--- src/rtl/ccntr_pkg.sv ---
// ---------------------------------------------------------------------------
// ccntr_pkg
// Shared definitions for the stage/step sequencer:
//   - FSM state encoding (IDLE, RUN, DRAIN, DONE)
//   - default per-stage masks for the counter-reset pulse and source select
//   - default counter widths and stage count
// ---------------------------------------------------------------------------
package ccntr_pkg;

  localparam int CCNTR_N_STAGE_DEF = 10;
  localparam int CCNTR_STAGE_W_DEF = 4;
  localparam int CCNTR_STEP_W_DEF  = 8;
  localparam int CCNTR_WR_LAG_DEF  = 2;

  // Stages 0,2,4,5,8 reset the downstream counters at their last step.
  localparam logic [CCNTR_N_STAGE_DEF-1:0] CCNTR_RST_MASK_DEF = 10'h135;
  // Stages 1,3 read from the alternate source address.
  localparam logic [CCNTR_N_STAGE_DEF-1:0] CCNTR_SRC_MASK_DEF = 10'h00A;

  typedef logic [1:0] ccntr_state_t;

  localparam ccntr_state_t ST_IDLE  = 2'd0;
  localparam ccntr_state_t ST_RUN   = 2'd1;
  localparam ccntr_state_t ST_DRAIN = 2'd2;
  localparam ccntr_state_t ST_DONE  = 2'd3;

  // The sequencer is busy while reading (RUN) and while the write side
  // catches up (DRAIN).
  function automatic logic ccntr_is_busy(input ccntr_state_t st);
    return (st == ST_RUN) || (st == ST_DRAIN);
  endfunction

endpackage

--- src/rtl/stage_delay_line.sv ---
// ---------------------------------------------------------------------------
// stage_delay_line
// Fixed-depth shift register that delays a stage index by DEPTH clocks.
// Shifts on every clock; a synchronous clr flushes every tap to zero.
// Ports:
//   clk  - clock
//   rst  - asynchronous active-high reset (all taps to zero)
//   clr  - synchronous flush (all taps to zero)
//   din  - value entering the line
//   dout - din delayed by DEPTH clocks
// ---------------------------------------------------------------------------
module stage_delay_line
  import ccntr_pkg::*;
#(
  parameter int WIDTH = CCNTR_STAGE_W_DEF,
  parameter int DEPTH = CCNTR_WR_LAG_DEF
) (
  input  logic             clk,
  input  logic             rst,
  input  logic             clr,
  input  logic [WIDTH-1:0] din,
  output logic [WIDTH-1:0] dout
);

  genvar gi;
  generate
    for (gi = 0; gi < DEPTH; gi++) begin : g_tap
      logic [WIDTH-1:0] tap_q;
      logic [WIDTH-1:0] tap_d;

      if (gi == 0) begin : g_first
        assign tap_d = clr ? '0 : din;
      end else begin : g_rest
        assign tap_d = clr ? '0 : g_tap[gi-1].tap_q;
      end

      always_ff @(posedge clk or posedge rst) begin
        if (rst) begin
          tap_q <= '0;
        end else begin
          tap_q <= tap_d;
        end
      end
    end
  endgenerate

  assign dout = g_tap[DEPTH-1].tap_q;

endmodule

--- src/rtl/ccntr_stage_seq.sv ---
// ---------------------------------------------------------------------------
// ccntr_stage_seq
// Stage/step sequencer for the dual-mode datapath. Counts steps within each
// read stage, advances through stages 0..last, lets the write side drain for
// WR_LAG cycles and then pulses done. Generates the registered counter-reset
// pulse and the source-address select from per-stage masks.
// Ports:
//   clk, rst         - clock, asynchronous active-high reset
//   start            - begin a sequence (accepted only in IDLE)
//   cfg_steps        - steps per stage, latched on start (0 treated as 1)
//   cfg_last         - final stage index, latched on start (clamped)
//   adv              - advance one step (honoured only in RUN)
//   clr              - synchronous abort, wins over start/adv
//   rst_in           - external counter-reset request, ORed into rst_out
//   busy             - high in RUN and DRAIN
//   done             - one-cycle pulse at sequence end
//   rd_stage         - current read stage
//   wr_stage         - rd_stage delayed WR_LAG cycles
//   rd_lstep         - last step of the current stage (RUN only)
//   rst_out          - registered counter reset
//   slc_source_addr  - registered SRC_MASK[wr_stage]
// ---------------------------------------------------------------------------
module ccntr_stage_seq
  import ccntr_pkg::*;
#(
  parameter int                 N_STAGE  = CCNTR_N_STAGE_DEF,
  parameter int                 STAGE_W  = CCNTR_STAGE_W_DEF,
  parameter int                 STEP_W   = CCNTR_STEP_W_DEF,
  parameter logic [N_STAGE-1:0] RST_MASK = CCNTR_RST_MASK_DEF,
  parameter logic [N_STAGE-1:0] SRC_MASK = CCNTR_SRC_MASK_DEF,
  parameter int                 WR_LAG   = CCNTR_WR_LAG_DEF
) (
  input  logic               clk,
  input  logic               rst,
  input  logic               start,
  input  logic [STEP_W-1:0]  cfg_steps,
  input  logic [STAGE_W-1:0] cfg_last,
  input  logic               adv,
  input  logic               clr,
  input  logic               rst_in,
  output logic               busy,
  output logic               done,
  output logic [STAGE_W-1:0] rd_stage,
  output logic [STAGE_W-1:0] wr_stage,
  output logic               rd_lstep,
  output logic               rst_out,
  output logic               slc_source_addr
);

  // Masks widened to the full index range so a STAGE_W-bit index selects
  // a bit without width mismatch; unused stages read as zero.
  localparam int                  MASK_W     = 2 ** STAGE_W;
  localparam logic [MASK_W-1:0]   RST_MASK_X = MASK_W'(RST_MASK);
  localparam logic [MASK_W-1:0]   SRC_MASK_X = MASK_W'(SRC_MASK);
  localparam logic [STAGE_W-1:0]  LAST_MAX   = STAGE_W'(N_STAGE - 1);
  localparam int                  DRAIN_W    = (WR_LAG > 1) ? $clog2(WR_LAG) : 1;
  localparam logic [DRAIN_W-1:0]  DRAIN_END  = DRAIN_W'(WR_LAG - 1);

  ccntr_state_t        state_q,    state_d;
  logic [STEP_W-1:0]   steps_q,    steps_d;
  logic [STAGE_W-1:0]  last_q,     last_d;
  logic [STAGE_W-1:0]  rd_stage_q, rd_stage_d;
  logic [STEP_W-1:0]   rd_step_q,  rd_step_d;
  logic [DRAIN_W-1:0]  drain_q,    drain_d;
  logic                rst_out_q,  rst_out_d;
  logic                slc_q,      slc_d;

  logic                lstep;
  logic [STAGE_W-1:0]  wr_stage_w;

  assign lstep = (state_q == ST_RUN) && (rd_step_q == (steps_q - STEP_W'(1)));

  always_comb begin
    state_d    = state_q;
    steps_d    = steps_q;
    last_d     = last_q;
    rd_stage_d = rd_stage_q;
    rd_step_d  = rd_step_q;
    drain_d    = drain_q;

    rst_out_d = rst_in || clr ||
                ((state_q == ST_RUN) && adv && lstep && RST_MASK_X[rd_stage_q]);
    slc_d     = SRC_MASK_X[wr_stage_w];

    if (clr) begin
      state_d    = ST_IDLE;
      steps_d    = '0;
      last_d     = '0;
      rd_stage_d = '0;
      rd_step_d  = '0;
      drain_d    = '0;
    end else begin
      case (state_q)
        ST_IDLE: begin
          if (start) begin
            state_d    = ST_RUN;
            steps_d    = (cfg_steps == '0) ? STEP_W'(1) : cfg_steps;
            last_d     = (cfg_last > LAST_MAX) ? LAST_MAX : cfg_last;
            rd_stage_d = '0;
            rd_step_d  = '0;
          end
        end

        ST_RUN: begin
          if (adv) begin
            if (lstep) begin
              rd_step_d = '0;
              if (rd_stage_q == last_q) begin
                // Final stage read out: hold rd_stage while write side drains.
                state_d = ST_DRAIN;
                drain_d = '0;
              end else begin
                rd_stage_d = rd_stage_q + STAGE_W'(1);
              end
            end else begin
              rd_step_d = rd_step_q + STEP_W'(1);
            end
          end
        end

        ST_DRAIN: begin
          if (drain_q == DRAIN_END) begin
            state_d = ST_DONE;
            drain_d = '0;
          end else begin
            drain_d = drain_q + DRAIN_W'(1);
          end
        end

        ST_DONE: begin
          state_d = ST_IDLE;
        end

        default: begin
          state_d = ST_IDLE;
        end
      endcase
    end
  end

  always_ff @(posedge clk or posedge rst) begin
    if (rst) begin
      state_q    <= ST_IDLE;
      steps_q    <= '0;
      last_q     <= '0;
      rd_stage_q <= '0;
      rd_step_q  <= '0;
      drain_q    <= '0;
      rst_out_q  <= 1'b0;
      slc_q      <= 1'b0;
    end else begin
      state_q    <= state_d;
      steps_q    <= steps_d;
      last_q     <= last_d;
      rd_stage_q <= rd_stage_d;
      rd_step_q  <= rd_step_d;
      drain_q    <= drain_d;
      rst_out_q  <= rst_out_d;
      slc_q      <= slc_d;
    end
  end

  // Write stage follows the registered read stage, shifting every clock
  // regardless of adv so the lag is in cycles, not in steps.
  stage_delay_line #(
    .WIDTH (STAGE_W),
    .DEPTH (WR_LAG)
  ) u_wr_delay (
    .clk  (clk),
    .rst  (rst),
    .clr  (clr),
    .din  (rd_stage_q),
    .dout (wr_stage_w)
  );

  assign busy            = ccntr_is_busy(state_q);
  assign done            = (state_q == ST_DONE);
  assign rd_stage        = rd_stage_q;
  assign wr_stage        = wr_stage_w;
  assign rd_lstep        = lstep;
  assign rst_out         = rst_out_q;
  assign slc_source_addr = slc_q;

endmodule
--- config.mk ---
export PLATFORM = ihp-sg13g2
export DESIGN_NAME = ccntr_stage_seq
export DESIGN_NICKNAME = d
export VERILOG_FILES = /design/src/rtl/ccntr_pkg.sv /design/src/rtl/stage_delay_line.sv /design/src/rtl/ccntr_stage_seq.sv
export SDC_FILE = /design/constraint.sdc
export NUM_CORES = 1
export LEC_CHECK = 0
export ABC_AREA = 1
export BUFFER_PORTS_ARGS = -buffer_cell sg13g2_buf_2
export CORE_ASPECT_RATIO = 1.2
export CORE_MARGIN = 24
export CORE_UTILIZATION = 55
export DETAILED_ROUTE_END_ITERATION = 8
export PLACE_DENSITY = 0.9
export SLEW_MARGIN = 20
export SYNTH_ARGS = -nofsm -noshare
export SYNTH_HDL_FRONTEND = slang
export SYNTH_HIERARCHICAL = 1
export SYNTH_SLANG_ARGS = --single-unit
--- constraint.sdc ---
create_clock -name clk -period 1.9 [get_ports clk]
set_input_delay 0.38 -clock clk [delete_from_list [all_inputs] [get_ports clk]]
set_output_delay 0.38 -clock clk [all_outputs]
set_load 0.03 [all_outputs]
--- ihp-sg13g2_excerpts/config.mk ---
# From ihp-sg13g2/config.mk (excerpt)
# The design's config.mk overrides what is set with ?=.
export DONT_USE_CELLS += \
sg13g2_lgcp_1 \
sg13g2_sighold \
sg13g2_slgcp_1 \
sg13g2_dfrbp_2
export IO_PLACER_V ?= Metal2
export IO_PLACER_H ?= Metal3
export MIN_ROUTING_LAYER    ?= Metal2
export MAX_ROUTING_LAYER    ?= Metal5
--- ihp-sg13g2_excerpts/tech.lef ---
# From ihp-sg13g2/lef/sg13g2_tech.lef (excerpt)
LAYER Metal1
  TYPE ROUTING ;
  DIRECTION HORIZONTAL ;
  PITCH 0.42 ;
  WIDTH 0.16 ;
END Metal1
LAYER Metal2
  TYPE ROUTING ;
  DIRECTION VERTICAL ;
  PITCH 0.48 ;
  WIDTH 0.20 ;
END Metal2
LAYER Metal3
  TYPE ROUTING ;
  DIRECTION HORIZONTAL ;
  PITCH 0.42 ;
  WIDTH 0.20 ;
END Metal3
LAYER Metal4
  TYPE ROUTING ;
  DIRECTION VERTICAL ;
  PITCH 0.48 ;
  WIDTH 0.20 ;
END Metal4
LAYER Metal5
  TYPE ROUTING ;
  DIRECTION HORIZONTAL ;
  PITCH 0.42 ;
  WIDTH 0.20 ;
END Metal5
# From ihp-sg13g2/lef/sg13g2_stdcell.lef (excerpt)
SITE CoreSite
  CLASS CORE ;
  SIZE 0.48 BY 3.78 ;
END CoreSite
--- ihp-sg13g2_excerpts/setRC.tcl ---
# From ihp-sg13g2/setRC.tcl (excerpt)
# Resistance in kohm and capacitance in pF, per um of wire. Final timing uses extracted values instead.
set_layer_rc -layer Metal2 -resistance 2.53519E-03 -capacitance 1.69121E-04
set_layer_rc -layer Metal3 -resistance 1.54329E-03 -capacitance 1.82832E-04
set_layer_rc -layer Metal4 -resistance 6.31424E-04 -capacitance 1.66454E-04
set_layer_rc -layer Metal5 -resistance 6.84051E-04 -capacitance 8.57431E-05
set_wire_rc -signal -resistance 2.07259E-03 -capacitance 1.73072E-04
set_wire_rc -clock -resistance 2.48603E-03 -capacitance 1.44812E-04
--- ihp-sg13g2_excerpts/cells.lib ---
/* Parts of the Liberty data used for synthesis and timing (excerpt, values as in the source).
   Cells: for some kinds of gate, the type with the most total area after synthesis of the first
   run. It also covers part of the worst setup path after synthesis of the first run. Delay tables
   are given for some arcs of that path, cut to the rows and columns near its slews and loads.
   Everything else is left out. */
/* ihp-sg13g2/lib/sg13g2_stdcell_typ_1p20V_25C.lib */
library (sg13g2_stdcell_typ_1p20V_25C) {
  delay_model : table_lookup;
  capacitive_load_unit (1,pf);
  leakage_power_unit : "1pW";
  time_unit : "1ns";
  voltage_unit : "1V";
  nom_temperature : 25;
  nom_voltage : 1.2;
  operating_conditions (sg13g2_stdcell_typ_1p20V_25C) {
    process : 1;
    temperature : 25;
    voltage : 1.2;
  }
  lu_table_template (TIMING_DELAY_7x7ds1) {
    variable_1 : input_net_transition;
    variable_2 : total_output_net_capacitance;
  }
  cell (sg13g2_dfrbpq_1) {
    area : 48.9888;
    cell_leakage_power : 510.516;
    pin (Q) {
      direction : "output";
      function : "IQ";
      timing () {
        related_pin : "CLK";
        timing_sense : non_unate;
        timing_type : rising_edge;
        cell_fall (TIMING_DELAY_7x7ds1) {
          index_1 ("0.0186, 0.0966, 0.174");
          index_2 ("0.001, 0.0234");
          values ( \
            "0.154285, 0.209118", \
            "0.191894, 0.246853", \
            "0.217177, 0.272107" \
          );
        }
      }
    }
    pin (CLK) {
      direction : "input";
      capacitance : 0.00276968;
    }
    pin (D) {
      direction : "input";
      capacitance : 0.00141962;
    }
    pin (RESET_B) {
      direction : "input";
      capacitance : 0.00508666;
    }
    ff (IQ,IQN) {
      clear : "RESET_B'";
      clocked_on : "CLK";
      next_state : "D";
    }
  }
  cell (sg13g2_inv_1) {
    area : 5.4432;
    cell_leakage_power : 63.0032;
    pin (Y) {
      direction : "output";
      function : "!(A)";
    }
    pin (A) {
      direction : "input";
      capacitance : 0.00286745;
    }
  }
  cell (sg13g2_nand2_1) {
    area : 7.2576;
    cell_leakage_power : 81.2456;
    pin (Y) {
      direction : "output";
      function : "!(A*B)";
    }
    pin (A) {
      direction : "input";
      capacitance : 0.00288593;
    }
    pin (B) {
      direction : "input";
      capacitance : 0.00297812;
    }
  }
  cell (sg13g2_nand3_1) {
    area : 9.072;
    pin (Y) {
      direction : "output";
      function : "!(A*B*C)";
      timing () {
        related_pin : "A";
        timing_sense : negative_unate;
        timing_type : combinational;
        cell_rise (TIMING_DELAY_7x7ds1) {
          index_1 ("0.0186, 0.0966, 0.174, 0.3294");
          index_2 ("0.001, 0.0234");
          values ( \
            "0.0256186, 0.0893872", \
            "0.0492942, 0.132368", \
            "0.0610425, 0.166523", \
            "0.0764684, 0.219743" \
          );
        }
      }
    }
    pin (A) {
      direction : "input";
      capacitance : 0.00287977;
    }
    pin (B) {
      direction : "input";
      capacitance : 0.00300949;
    }
    pin (C) {
      direction : "input";
      capacitance : 0.00297917;
    }
  }
  cell (sg13g2_nor2_1) {
    area : 7.2576;
    cell_leakage_power : 82.9235;
    pin (Y) {
      direction : "output";
      function : "!(A+B)";
    }
    pin (A) {
      direction : "input";
      capacitance : 0.00304068;
    }
    pin (B) {
      direction : "input";
      capacitance : 0.00291906;
    }
  }
  cell (sg13g2_nor2_2) {
    area : 10.8864;
    pin (Y) {
      direction : "output";
      function : "!(A+B)";
      timing () {
        related_pin : "B";
        timing_sense : negative_unate;
        timing_type : combinational;
        cell_rise (TIMING_DELAY_7x7ds1) {
          index_1 ("0.0186, 0.0966, 0.174");
          index_2 ("0.001, 0.0234, 0.039");
          values ( \
            "0.0310609, 0.0993172, 0.144975", \
            "0.0515849, 0.133242, 0.179925", \
            "0.062146, 0.161613, 0.212425" \
          );
        }
      }
    }
    pin (A) {
      direction : "input";
      capacitance : 0.00580332;
    }
    pin (B) {
      direction : "input";
      capacitance : 0.00560432;
    }
  }
  cell (sg13g2_nor2b_2) {
    area : 12.7008;
    pin (Y) {
      direction : "output";
      function : "!(A+!B_N)";
      timing () {
        related_pin : "B_N";
        timing_sense : positive_unate;
        timing_type : combinational;
        cell_rise (TIMING_DELAY_7x7ds1) {
          index_1 ("0.0186, 0.0966, 0.174");
          index_2 ("0.001, 0.0468");
          values ( \
            "0.0785573, 0.213982", \
            "0.116584, 0.252127", \
            "0.14183, 0.278166" \
          );
        }
      }
    }
    pin (A) {
      direction : "input";
      capacitance : 0.00567165;
    }
    pin (B_N) {
      direction : "input";
      capacitance : 0.00268047;
    }
  }
}
## Word-level counts from Yosys, hierarchy flattened

Memory sizes are Yosys's and may differ from the RTL's. A register that Yosys moved wholly into a read port is not among the register bits.
Index checks and enable logic that the tools add are counted.

- Memories kept: 2
- Word-level logic and storage cells: 81
- Register bits: 36
- ROM bits: 32
- Output and inout port bits: 13

Memories:

| memory | words | bits a word | read ports | clocked after memory_dff | write ports | RTL line | RTL |
|---|---|---|---|---|---|---|---|
| (no name shown) | 16 | 1 | 1 | 1 | 0 | ccntr_stage_seq.sv:83 | `slc_d = SRC_MASK_X[wr_stage_w];` |
| (no name shown) | 16 | 1 | 1 | 0 | 0 | ccntr_stage_seq.sv:82 | `((state_q == ST_RUN) && adv && lstep && RST_MASK_X[rd_stage_q]);` |

- Muxes and demuxes: 35
- $add $sub $neg: 4
- Reductions and logical operators: 18
- Magnitude comparators: 2
- Eq/ne operators: 11

Operator list:

| cell | count |
|---|---|
| $mux 8 | 8 |
| $mux 4 | 11 |
| $pmux 8 s2 | 1 |
| $ne 3x3->1 const B | 5 |
| $mux 2 | 6 |
| $reduce_and 5->1 | 2 |
| $add 8x1->8 const B | 1 |
| $eq 8x8->1 | 1 |
| $logic_not 8->1 | 1 |
| $pmux 2 s4 | 1 |
| $pmux 4 s2 | 1 |
| $sub 8x1->8 const B | 1 |
| $mux 1 | 6 |
| $reduce_bool 3->1 | 2 |
| $lt 4x5->1 const B | 1 |
| $add 4x1->4 const B | 1 |
| $eq 2x2->1 const B | 2 |
| $eq 4x4->1 | 1 |
| $gt 4x4->1 const B | 1 |
| $logic_and 1x1->1 | 4 |
| $reduce_and 4->1 | 1 |
| $reduce_bool 2->1 | 2 |
| $logic_or 1x1->1 | 3 |
| $ne 3x2->1 const B | 1 |
| other kinds (6) | 6 |

## Depth between registers and ports, before layout

Gate-level depths: netlist of the first run.

- Depth in word-level cells: 7
- Depth in mapped cells: 14
- Mapped depth without buffers: 14

## Hierarchy

Netlist of the first run, hierarchy kept.

Modules (own cells, without submodules):

| module | area each (um^2) | instances | cells each |
|---|---|---|---|
| ccntr_stage_seq | 3,084.4 | 1 | 219 |
| stage_delay_line | 499.0 | 1 | 25 |

## Worst setup path before layout of the first run

No wires, ideal clock.

- Kind: reg-to-output
- Start point: register steps_q[1]
- End point: output port rd_lstep
- Setup slack: 473 ps
- Required time: 1,520 ps
- Path buffers: 0
- Data arrival time: 1,047 ps
- Cell stages (with the launch flop): 9
- Path through: dfrbpq_1 -> nor2_2 -> nand3_1 -> nor2_2 -> nand3_1 -> nand3_1 -> nor2b_2 -> nand2_2 -> nor3_2

- Longest elaborated chain between the ends: 3

RTL lines:

| what | RTL line | RTL |
|---|---|---|
| start: declaration | ccntr_stage_seq.sv:60 | `logic [STEP_W-1:0] steps_q, steps_d;` |
| start signal: assignment | ccntr_stage_seq.sv:153 | `steps_q <= steps_d;` |
| $sub 8x1->8 | ccntr_stage_seq.sv:71 | `assign lstep = (state_q == ST_RUN) && (rd_step_q == (steps_q - STEP_W'(1)));` |
| $eq 8x8->1 | ccntr_stage_seq.sv:71 |  |
| $logic_and 1x1->1 | ccntr_stage_seq.sv:71 |  |
| end: declaration | ccntr_stage_seq.sv:45 | `output logic rd_lstep,` |

No other way between the ends.

## Worst setup path after layout of the first run

Ends and elaborated chain as after synthesis.

## Use of the excerpt's cells after synthesis of the first run

Cells by type:

| library cell | count | area of all instances (um^2) |
|---|---|---|
| dfrbpq_1 | 37 | 1,812.6 |
| nand2_1 | 54 | 391.9 |
| nor2_1 | 27 | 196.0 |
| inv_1 | 35 | 190.5 |
| nand3_1 | 16 | 145.2 |
| nor2_2 | 3 | 32.7 |
| nor2b_2 | 1 | 12.7 |
| other types (17) | 71 | 801.9 |
| total | 244 | 3,583.4 |

## Worst setup path after synthesis of the first run, arc by arc

No wires, ideal clock.

- Kind: reg-to-output
- Launch clock arrival: 0.0000 ns

Arc by arc:

| library cell | pins | edges | input transition (ns) | output load (pF) | cell delay (ns) |
|---|---|---|---|---|---|
| dfrbpq_1 | CLK -> Q | rise -> fall | 0.0000 | 0.0133 | 0.1755 |
| nor2_2 | B -> Y | fall -> rise | 0.0499 | 0.0139 | 0.0815 |
| nand3_1 | A -> Y | rise -> fall | 0.0787 | 0.0141 | 0.1482 |
| nor2_2 | B -> Y | fall -> rise | 0.1430 | 0.0058 | 0.0779 |
| nand3_1 | A -> Y | rise -> fall | 0.0635 | 0.0087 | 0.1079 |
| nand3_1 | A -> Y | fall -> rise | 0.1010 | 0.0056 | 0.0674 |
| nor2b_2 | B_N -> Y | rise -> rise | 0.0526 | 0.0057 | 0.1090 |
| nand2_2 | A -> Y | rise -> fall | 0.0476 | 0.0168 | 0.0728 |
| nor3_2 | C -> Y | fall -> rise | 0.0653 | 0.0329 | 0.2072 |

- Data arrival time: 1.0475 ns
- Required time: 1.5200 ns
- Setup slack: 0.4725 ns

==> results of run 1 <==
worst reg2reg max path, delay by kind of cell (launching register included):
kind	cells	stage delay, ns
XOR/XNOR	1	0.12
buffers and inverters	2	0.22
flip-flops	1	0.20
AND/OR/NAND/NOR	10	0.81
metal layers:
layer	GRT usage [%]	part of all wire, %	vias up
Metal5	0	0	-
Metal4	0	3.7	0
Metal3	6.93	36	58
Metal2	15.9	61	757
Metal1	-	-	925
stage by stage:
| step | power, mW | hold WS, ns | utilization (%) |
|---|---|---|---|
| 2_1_floorplan | 1.59 | 0.236 | - |
| 3_3_place_gp | 1.70 | 0.237 | 64.1 |
| 3_5_place_dp | 1.72 | 0.241 | 64.1 |
| 4_1_cts | 2.06 | 0.254 | 66.5 |
| 5_1_grt | 2.21 | 0.271 | 67.9 |
| 6_report | 2.10 | 0.251 | 67.9 |
placed cells by master, fill, tap and decap left out, drive strengths merged:
master	netlist	final
nand4	4	4
nand2	57	57
buf	0	54
a21oi	8	8
nand3b	1	1
xor2	6	6
a221oi	2	2
nor2b	3	3
xnor2	12	12
inv	37	40
nand2b	5	5
o21ai	16	16
nor4	3	3
a22oi	1	1
nor2	30	30
and3	1	1
nor3	5	5
nand3	16	16
dfrbpq	37	37
registers in the layout, indices dropped and copies added (netlist names):
signal                  count
state_q                     2
rd_stage                    4
slc_source_addr             1
steps_q                     8
u_wr_delay/dout             4
u_wr_delay/g_tap.tap_q      4
rst_out                     1
last_q                      4
drain_q                     1
rd_step_q                   8
worst max-delay path by stage:
stage | end | startpoint | cells after the start | slack (ns)
floorplan | rd_lstep | steps_q[1] | 8 | 0.47
global placement | rd_lstep | steps_q[1] | 9 | 0.38
detailed placement | rd_lstep | steps_q[1] | 9 | 0.32
CTS | rd_lstep | steps_q[1] | 9 | 0.08
global route | rd_lstep | steps_q[1] | 11 | -0.05
finish | rd_lstep | steps_q[1] | 11 | 0.04
synth_stat cells, drive strengths merged:
master	number	share of area, %
a21oi	8	2.3
a221oi	2	0.81
a22oi	1	0.30
and3	1	0.35
dfrbpq	37	51
inv	37	5.7
nand2	57	12
nand2b	5	1.3
nand3	16	4.1
nand3b	1	0.35
nand4	4	1.2
nor2	30	6.4
nor2b	3	0.86
nor3	5	1.7
nor4	3	0.91
o21ai	16	4.1
xnor2	12	4.9
xor2	6	2.4
power groups by stage:
stage,clock network [mW],registers (mW),logic [mW]
floorplan,0,1.22,0.370
global placement,0,1.24,0.465
detailed placement,0,1.24,0.481
CTS,0.350,1.23,0.485
global route,0.384,1.24,0.586
finish,0.346,1.23,0.527
kinds of logic (layout without fill, tap and decap cells):
kind of cell	after synthesis	in the layout	share of synthesized area (%)
XOR/XNOR	18	18	7.29
flip-flops	37	37	50.6
AND/OR/NAND/NOR	125	125	28.9
buffers and inverters	37	94	5.72
AO/OA/AOI/OAI	27	27	7.49
final cells by class:
| class | count | area (um2) | share of cell area [%] |
|---|---|---|---|
| Multi-Input combinational cell | 170 | 1580 | 38.2 |
| Timing Repair Buffer | 45 | 396 | 9.54 |
| Clock buffer | 9 | 131 | 3.15 |
| Sequential cell | 37 | 1810 | 43.8 |
| Inverter | 37 | 205 | 4.95 |
| Clock inverter | 3 | 16.3 | 0.394 |
what timing repair did:
| item | 4_1_cts | 5_1_grt |
|---|---|---|
| hold buffers | 0 | 0 |
| gates resized for setup | 0 | 8 |
| endpoints found under the setup margin | 0 | 1 |
| setup buffers | 0 | 7 |
==> flow_metrics.env, run 1 <==
export IMPL_drive_above_1_share_pct=19.3
export IMPL_ys_warn_count=4
export IMPL_leakagePower_nw=146
export IMPL_crit_path_cell_trace="nor2_2 > nand3_1 > buf_1 > nand2_2 > nand2_2 > xnor2_1 > nand2_1 > nor2b_2 > nand2_2 > nor3_2 > buf_8"
export IMPL_crit_reg2reg_launch="steps_q[1]"
export IMPL_core_area_um2=6110
export IMPL_intPower_mw=1.55
export IMPL_place_congestion=0.495
export IMPL_min_from="u_wr_delay/g_tap[0].tap_q[1]"
export IMPL_ant_nets=0
export IMPL_swShare_pct=26.5
export IMPL_grt_pass1_wl_mm=9.68
export IMPL_area_growth_pct=15.7
export IMPL_power_density_nw_per_um2=507
export IMPL_crit_top_cell="nand2_2"
export IMPL_cap_violations=0
export IMPL_ys_ff_latch=37
export IMPL_grt_usage_pct=5.43
export IMPL_postPlaceCellArea_um2=3910
export IMPL_metal2_length_mm=3.93
export IMPL_cts_tree="done"
export IMPL_drt_wl_total_mm=6.46
export IMPL_critPathBufInv=2
export IMPL_r2r_cells=13
export IMPL_cts_root_buf="buf_4"
export IMPL_comb_power_share_pct=25.1
export IMPL_synth_fp_nets=262
export IMPL_path_max_fanout=4
export IMPL_path_clk_slew_ns=0.04
export IMPL_critPathKind="reg2out"
export IMPL_viasPerCell=5.78
export IMPL_fin_cells=301
export IMPL_fmax_mhz=536
export IMPL_power_frac_seq_pct=58.5
export IMPL_finalHoldViolCount=0
export IMPL_numPortBuffers=30
export IMPL_dr_wl_metal4_um=238
export IMPL_syn_area_um2=3580
export IMPL_fin_crit_ns=1.86
export IMPL_place_hpwl_mm=4.95
export IMPL_synth_distinct_cells=24
export IMPL_drtIter0Drc=107
export IMPL_post_drt_wl_per_cell_um=21.5
export IMPL_slew_headroom_pct=91.1
export IMPL_syn_area_per_cell_um2=14.7
export IMPL_initial_utilization_pct=58.7
export IMPL_synth_seq_area_share_pct=50.6
export IMPL_drt_first_pass_iters=4
export IMPL_fin_crit_sh_pct=98.1
export IMPL_grt_max_degree=9
export IMPL_vdd_drop_max_v=0.00529
export IMPL_fin_nets=318
export IMPL_wl_metal3_mm=2.30
export IMPL_htreeDepth=3
export IMPL_design_area_um2=4150
export IMPL_p_sw_mw=0.556
export IMPL_rrSetupSlack_ns=0.43
export IMPL_timing_final_max_slew_violations=0
export IMPL_hold_depth=2
export IMPL_dp_cells=282
export IMPL_outcome="complete, no violations"
export IMPL_clock_sinks=37
export IMPL_chipWidth_um=122
export IMPL_cpPeakStageDelay_ns=0.20
export IMPL_drv_fanout=0
export IMPL_cp_top_family="simple AND/OR/NAND/NOR gates"
export IMPL_pre_cts_ws_ns=0.323
export IMPL_grt_overflow_total=0
export IMPL_antenna_cells=0
export IMPL_die_area_um2=16600
export IMPL_vias=1740
export IMPL_hold_class="reg2reg"
export IMPL_tightest_slew_ns=0.222
export IMPL_min_to="u_wr_delay/dout[1]"
export IMPL_clock_path_buffers=2
export IMPL_postSynthCellCount=244
export IMPL_critPathRequiredTime_ns=1.52
export IMPL_worstPathArrival_ns=1.48
export IMPL_worstSkewPairLatency_ns=0.22
export IMPL_cts_buffers=9
export IMPL_io_pins=31
export IMPL_fillerInstances=292
export IMPL_final_setup_tns_ns=0
export IMPL_layout_setup_ws_ns=0.0359
export IMPL_cp_start_kind="flop"
export IMPL_worst_path_max_delay_cell="dfrbpq_2"
export IMPL_skew_ns=0.00458
export IMPL_drc=0
export IMPL_grt_pass1_vias=1623
export IMPL_antenna_found_initial=0
export IMPL_p_clk_share_pct=16.5
export IMPL_nWellTaps=0
export IMPL_die_y_um=136
export IMPL_rows=22
export IMPL_rsz0062_at_grt="yes"
export IMPL_worstReg2RegEnd="rst_out"
export IMPL_setup_viol=0
export IMPL_crit_path_end_kind="primary output"
(Power assumes the default switching activity.)
==> run 2: changes to the inputs <==
--- a/config.mk
+++ b/config.mk
@@ -7,7 +7,6 @@
 export LEC_CHECK = 0
 export ABC_AREA = 1
 export BUFFER_PORTS_ARGS = -buffer_cell sg13g2_buf_2
-export CORE_ASPECT_RATIO = 1.2
 export CORE_MARGIN = 24
 export CORE_UTILIZATION = 55
 export DETAILED_ROUTE_END_ITERATION = 8
==> constraint.sdc (replaced) <==
create_clock -name clk -period 2.39 [get_ports clk]
set_input_delay 0.478 -clock clk [delete_from_list [all_inputs] [get_ports clk]]
set_output_delay 0.478 -clock clk [all_outputs]
set_load 0.03 [all_outputs]
==> flow_metrics.env, run 2 (synthesis results as in run 1) <==
export IMPL_fin_hold_ws_ns=0.257
export IMPL_fin_nets=310
export IMPL_comb_power_share_pct=23.7
export IMPL_fin_crit_ns=1.95
export IMPL_die_y_um=129
export IMPL_swShare_pct=26.5
export IMPL_drv_fanout=0
export IMPL_hold_class="reg2reg"
export IMPL_ant_nets=0
export IMPL_tightest_slew_ns=0.230
export IMPL_area_growth_pct=13.1
export IMPL_grt_pass1_wl_mm=9.98
export IMPL_leakagePower_nw=149
export IMPL_initial_utilization_pct=58.8
export IMPL_p_clk_share_pct=17.2
export IMPL_chipWidth_um=129
export IMPL_timing_final_max_slew_violations=0
export IMPL_intPower_mw=1.21
export IMPL_final_setup_tns_ns=0
export IMPL_place_hpwl_mm=4.94
export IMPL_drive_above_1_share_pct=17.7
export IMPL_critPathRequiredTime_ns=1.91
export IMPL_finalHoldViolCount=0
export IMPL_power_density_nw_per_um2=407
export IMPL_fmax_mhz=513
export IMPL_post_drt_wl_per_cell_um=21.1
export IMPL_core_area_um2=6100
export IMPL_cap_violations=0
export IMPL_vias=1649
export IMPL_nWellTaps=0
export IMPL_grt_usage_pct=5.48
export IMPL_place_congestion=0.485
export IMPL_cts_setup_buffers=0
export IMPL_drtIter0Drc=93
export IMPL_final_common_cell="nand2_1"
export IMPL_p_sw_mw=0.437
export IMPL_drt_first_pass_iters=4
export IMPL_outcome="complete, no violations"
export IMPL_setup_viol=0
export IMPL_drt_wl_total_mm=6.18
export IMPL_path_max_fanout=4
export IMPL_critPathKind="reg2out"
export IMPL_numPortBuffers=30
export IMPL_crit_path_end_kind="primary output"
export IMPL_htreeDepth=3
export IMPL_cp_endpoint="rd_lstep"
export IMPL_worstPathArrival_ns=1.47
export IMPL_reg_largest_list="rd_step_q (8), steps_q (8)"
export IMPL_antenna_cells=0
export IMPL_postPlaceCellArea_um2=3910
export IMPL_grt_overflow_total=0
export IMPL_layout_setup_ws_ns=0.440
export IMPL_cts_buffers=9
export IMPL_rsz0062_at_grt="no"
export IMPL_cts_tree="done"
export IMPL_layout_common_cells="nand2_1 (54), inv_1 (38), dfrbpq_1 (37), buf_2 (30), nor2_1 (27)"
export IMPL_grt_max_degree=9
export IMPL_slew_headroom_pct=90.8
export IMPL_cp_startpoint="steps_q[1]"
export IMPL_fin_crit_sh_pct=81.6
export IMPL_rrSetupSlack_ns=0.99
export IMPL_design_area_um2=4050
export IMPL_path_clk_slew_ns=0.04
export IMPL_die_area_um2=16600
export IMPL_cts_root_buf="buf_4"
export IMPL_clock_path_buffers=2
export IMPL_rows=20
export IMPL_clock_sinks=37
export IMPL_worstSkewPairLatency_ns=0.23
export IMPL_antenna_found_initial=0
export IMPL_cts_resized=0
export IMPL_worstReg2RegEnd="rd_stage[3]"
export IMPL_final_util_pct=66.5
export IMPL_power_frac_seq_pct=59.0
export IMPL_drc=0
export IMPL_vdd_drop_max_v=0.00544
export IMPL_skew_ns=0.00848
export IMPL_viasPerCell=5.63
export IMPL_grt_pass1_vias=1637
export IMPL_r2r_cells=11
export IMPL_crit_reg2reg_launch="steps_q[1]"
export IMPL_ctsHoldBuffers=0
export IMPL_cp_start_kind="flop"
export IMPL_io_pins=31
export IMPL_pre_cts_ws_ns=0.705
run 2: power by group through the flow:
| stage | combinational, mW | sequential, mW | clock [mW] |
|---|---|---|---|
| 2_1_floorplan | 0.294 | 0.974 | 0 |
| 3_3_place_gp | 0.375 | 0.983 | 0 |
| 3_5_place_dp | 0.387 | 0.985 | 0 |
| 4_1_cts | 0.390 | 0.975 | 0.290 |
| 5_1_grt | 0.447 | 0.981 | 0.313 |
| 6_report | 0.392 | 0.975 | 0.285 |
run 2: final cells by class:
cell class / instances / area (um2)
Inverter: 37 / 205
Fill cell: 302 / 2040
Clock inverter: 3 / 16.3
Sequential cell: 37 / 1810
Timing Repair Buffer: 37 / 323
Clock buffer: 9 / 131
Multi-Input combinational cell: 170 / 1570
run 2: worst min-delay path by stage:
stage | start | endpoint | slack, ns | cells past startpoint
detailed placement | u_wr_delay/g_tap[0].tap_q[3] | u_wr_delay/dout[3] | 0.24 | 2
finish | u_wr_delay/g_tap[0].tap_q[3] | u_wr_delay/dout[3] | 0.26 | 2
CTS | u_wr_delay/g_tap[0].tap_q[3] | u_wr_delay/dout[3] | 0.25 | 2
floorplan | u_wr_delay/g_tap[0].tap_q[0] | u_wr_delay/dout[0] | 0.24 | 2
global placement | u_wr_delay/g_tap[0].tap_q[3] | u_wr_delay/dout[3] | 0.24 | 2
global route | u_wr_delay/g_tap[0].tap_q[3] | u_wr_delay/dout[3] | 0.27 | 2
run 2: routing by layer:
metal	routed length, um	part of all wire [%]	track usage, %	up-vias
Metal1	-	-	-	905
Metal2	3390	55	14.3	705
Metal3	2580	42	8.32	39
Metal4	220	3.6	0	0
Metal5	0	0	0	-
run 2: stage by stage:
stage,std cells,power (mW)
after floorplan,244,1.27
after global placement,281,1.36
after detailed placement,281,1.37
after CTS,293,1.66
after global routing,293,1.74
final,293,1.65
run 2: worst max-delay path: stages, from the launching register on:
cell      delay, ns
dfrbpq_1       0.20
nor2_2         0.10
nand3_1        0.18
nor2_2         0.10
nand3_1        0.14
nand3_1        0.08
nor2b_2        0.12
nand2_2        0.09
nor3_2         0.10
buf_2          0.14
==> run 3: changes to the inputs <==
--- a/config.mk
+++ b/config.mk
@@ -5,7 +5,7 @@
 export SDC_FILE = /design/constraint.sdc
 export NUM_CORES = 1
 export LEC_CHECK = 0
-export ABC_AREA = 1
+export ABC_AREA = 0
 export BUFFER_PORTS_ARGS = -buffer_cell sg13g2_buf_2
 export CORE_MARGIN = 24
 export CORE_UTILIZATION = 55
==> constraint.sdc (replaced) <==
create_clock -name clk -period 1.9 [get_ports clk]
set_input_delay 0.38 -clock clk [delete_from_list [all_inputs] [get_ports clk]]
set_output_delay 0.38 -clock clk [all_outputs]
set_load 0.03 [all_outputs]
==> flow_metrics.env, run 3 <==
export IMPL_outcome="complete, no violations"
export IMPL_drt_first_pass_iters=4
export IMPL_critPathKind="reg2out"
export IMPL_fin_crit_ns=1.80
export IMPL_drt_wl_total_mm=6.31
export IMPL_vias=1658
export IMPL_synth_fp_nets=237
export IMPL_path_clk_slew_ns=0.04
export IMPL_die_area_um2=16500
export IMPL_multi_input_area_um2=1640
export IMPL_drive_above_1_share_pct=18.5
export IMPL_final_common_cell="dfrbpq_1"
export IMPL_grt_pass1_vias=1648
export IMPL_grt_max_degree=9
export IMPL_crit_path_cell_trace="or4_1 > or3_1 > mux2_2 > or4_2 > nor2_1 > buf_4"
export IMPL_leakagePower_nw=144
export IMPL_cts_root_buf="buf_4"
export IMPL_cts_buffers=9
export IMPL_synth_seq_area_share_pct=50.9
export IMPL_worstPathArrival_ns=1.42
export IMPL_cp_start_kind="flop"
export IMPL_grt_pass1_wl_mm=10.0
export IMPL_synth_compound_area_share_pct=8.82
export IMPL_synth_distinct_cells=29
export IMPL_ys_warn_count=4
export IMPL_vdd_drop_max_v=0.00277
export IMPL_area_growth_pct=15.3
export IMPL_yosysMostFrequentCell="dfrbpq_1"
export IMPL_design_area_um2=4100
export IMPL_drc=0
export IMPL_nWellTaps=0
export IMPL_yosys_area_share_simple_pct=29.9
export IMPL_grt_usage_pct=5.52
export IMPL_postSynthCellCount=219
export IMPL_htreeDepth=3
export IMPL_synth_top_cells_by_count="dfrbpq_1 (37), nand2_1 (30), nor2_1 (16)"
export IMPL_fin_nets=293
export IMPL_synth_top_cell_by_area="dfrbpq_1"
export IMPL_syn_area_um2=3560
export IMPL_rows=20
export IMPL_seq_area_um2=1820
export IMPL_cts_tree="done"
export IMPL_synth_comb_area_leader="simple AND/OR/NAND/NOR gates"
export IMPL_die_y_um=128
export IMPL_hold_class="reg2reg"
export IMPL_ys_ff_latch=37
export IMPL_fmax_mhz=554
export IMPL_fin_cells=276
export IMPL_path_max_fanout=5
export IMPL_chipWidth_um=128
export IMPL_ctsHoldBuffers=0
export IMPL_synth_area_leaders="dfrbpq_1 (51%), nand2_1 (6.1%), nor2b_1 (3.8%)"
export IMPL_cap_violations=0
export IMPL_grt_overflow_total=0
export IMPL_skew_ns=0.00390
export IMPL_syn_area_per_cell_um2=16.2
export IMPL_setup_viol=0
export IMPL_reg_largest_list="rd_step_q (8), steps_q (8)"
export IMPL_clock_path_buffers=2
export IMPL_cpPeakStageDelay_ns=0.28
export IMPL_worstSkewPairLatency_ns=0.22
export IMPL_tightest_slew_ns=0.379
export IMPL_post_drt_wl_per_cell_um=22.9
export IMPL_fin_crit_sh_pct=94.9
export IMPL_postPlaceCellArea_um2=3880
export IMPL_core_area_um2=6060
export IMPL_critPathBufInv=1
export IMPL_cp_top_family="simple AND/OR/NAND/NOR gates"
export IMPL_dp_cells=257
export IMPL_numPortBuffers=30
export IMPL_ant_nets=0
export IMPL_timing_final_max_slew_violations=0
export IMPL_antenna_found_initial=0
export IMPL_finalHoldViolCount=0
export IMPL_worst_path_max_delay_cell="or4_2"
export IMPL_synth_top_cell_area_share_pct=50.9
export IMPL_place_congestion=0.499
export IMPL_drv_fanout=0
export IMPL_crit_path_end_kind="primary output"
export IMPL_drtIter0Drc=120
export IMPL_critPathRequiredTime_ns=1.52
export IMPL_final_util_pct=67.7
export IMPL_fillerInstances=291
export IMPL_clock_sinks=37
export IMPL_power_density_nw_per_um2=384
export IMPL_initial_utilization_pct=58.7
export IMPL_place_hpwl_mm=4.88
export IMPL_slew_headroom_pct=84.9
export IMPL_viasPerCell=6.01
export IMPL_synth_mux_area_share_pct=2.09
export IMPL_io_pins=31
export IMPL_layout_common_cells="dfrbpq_1 (34), buf_2 (31), nand2_1 (30), buf_1 (18), nor2_1 (16)"
export IMPL_synth_flop_cell="dfrbpq_1"
export IMPL_antenna_cells=0
export IMPL_synthXorXnorAreaFrac_pct=4.90
run 3: cell types whose count changed in the layout (fill, tap and decap cells not counted), moves of 10 or more:
| cell | change |
|---|---|
| nand2_1 | -24 |
| buf_1 | +11 |
| nand3_1 | -12 |
| nor3_1 | +10 |
| nor2b_1 | +13 |
| inv_1 | -24 |
| nor2_1 | -11 |
run 3: cell families (layout without fill, tap and decap cells):
family	count (synthesis)	in the layout
flip-flops	37	37
buffers and inverters	17	74
AO/OA/AOI/OAI	31	31
AND/OR/NAND/NOR	118	118
multiplexers	4	4
XOR/XNOR	12	12
run 3: per-layer routing:
metal   vias up  part of all wire [%]  GRT usage (%)  routed length (um)
Metal3       43                    42           8.48                2660
Metal2      714                    53           14.3                3380
Metal5        -                     0              0                   0
Metal1      901                     -              -                   -
Metal4        0                   4.4              0                 276
run 3: final timing paths:
check / cells past startpoint / from / end / slack, ns
worst min-delay path: 1 / u_wr_delay/dout[3] / slc_source_addr / 0.25
min in group asynchronous: 2 / rst / rd_step_q[2] / 0.51
worst max-delay path: 6 / steps_q[0] / rd_lstep / 0.1
worst max register to register: 8 / steps_q[0] / state_q[1] / 0.34
max in group asynchronous: 4 / rst / steps_q[3] / 0.96
worst min register to register: 1 / u_wr_delay/dout[3] / slc_source_addr / 0.25
run 3: final cells by class:
cell class	count	share of cell area, %
clock inverters	3	0.398
clock buffers	9	3.18
inverters	11	1.46
multi-input cells	165	39.9
flip-flops and latches	37	44.3
repair buffers	51	10.7
run 3: worst register-to-register path: stages, from the launching register on:
cell      delay, ns
dfrbpq_2       0.20
or4_1          0.22
or3_1          0.14
mux2_2         0.16
or4_2          0.28
buf_1          0.08
buf_2          0.09
or3_2          0.18
a21oi_1        0.08
run 3: stage by stage:
stage	TNS, ns	total power [mW]	hold WS, ns	worst slack (ns)
2_1_floorplan	0	1.19	0.243	0.273
3_3_place_gp	0	1.23	0.240	0.305
3_5_place_dp	0	1.23	0.248	0.254
4_1_cts	0	1.58	0.259	0.000726
5_1_grt	-0.000788	1.64	0.271	-0.000788
6_report	0	1.58	0.253	0.0960
run 3: timing repair:
action                     CTS  global route
setup endpoints to repair    0             1
gates resized for setup      0             5
setup buffers                0             7
run 3: report_power, final:
group | internal [mW] | total, mW | switching [mW]
logic | 0.0602 | 0.138 | 0.0773
clock network | 0.178 | 0.345 | 0.167
registers | 1.08 | 1.09 | 0.0152
total | 1.32 | 1.58 | 0.259
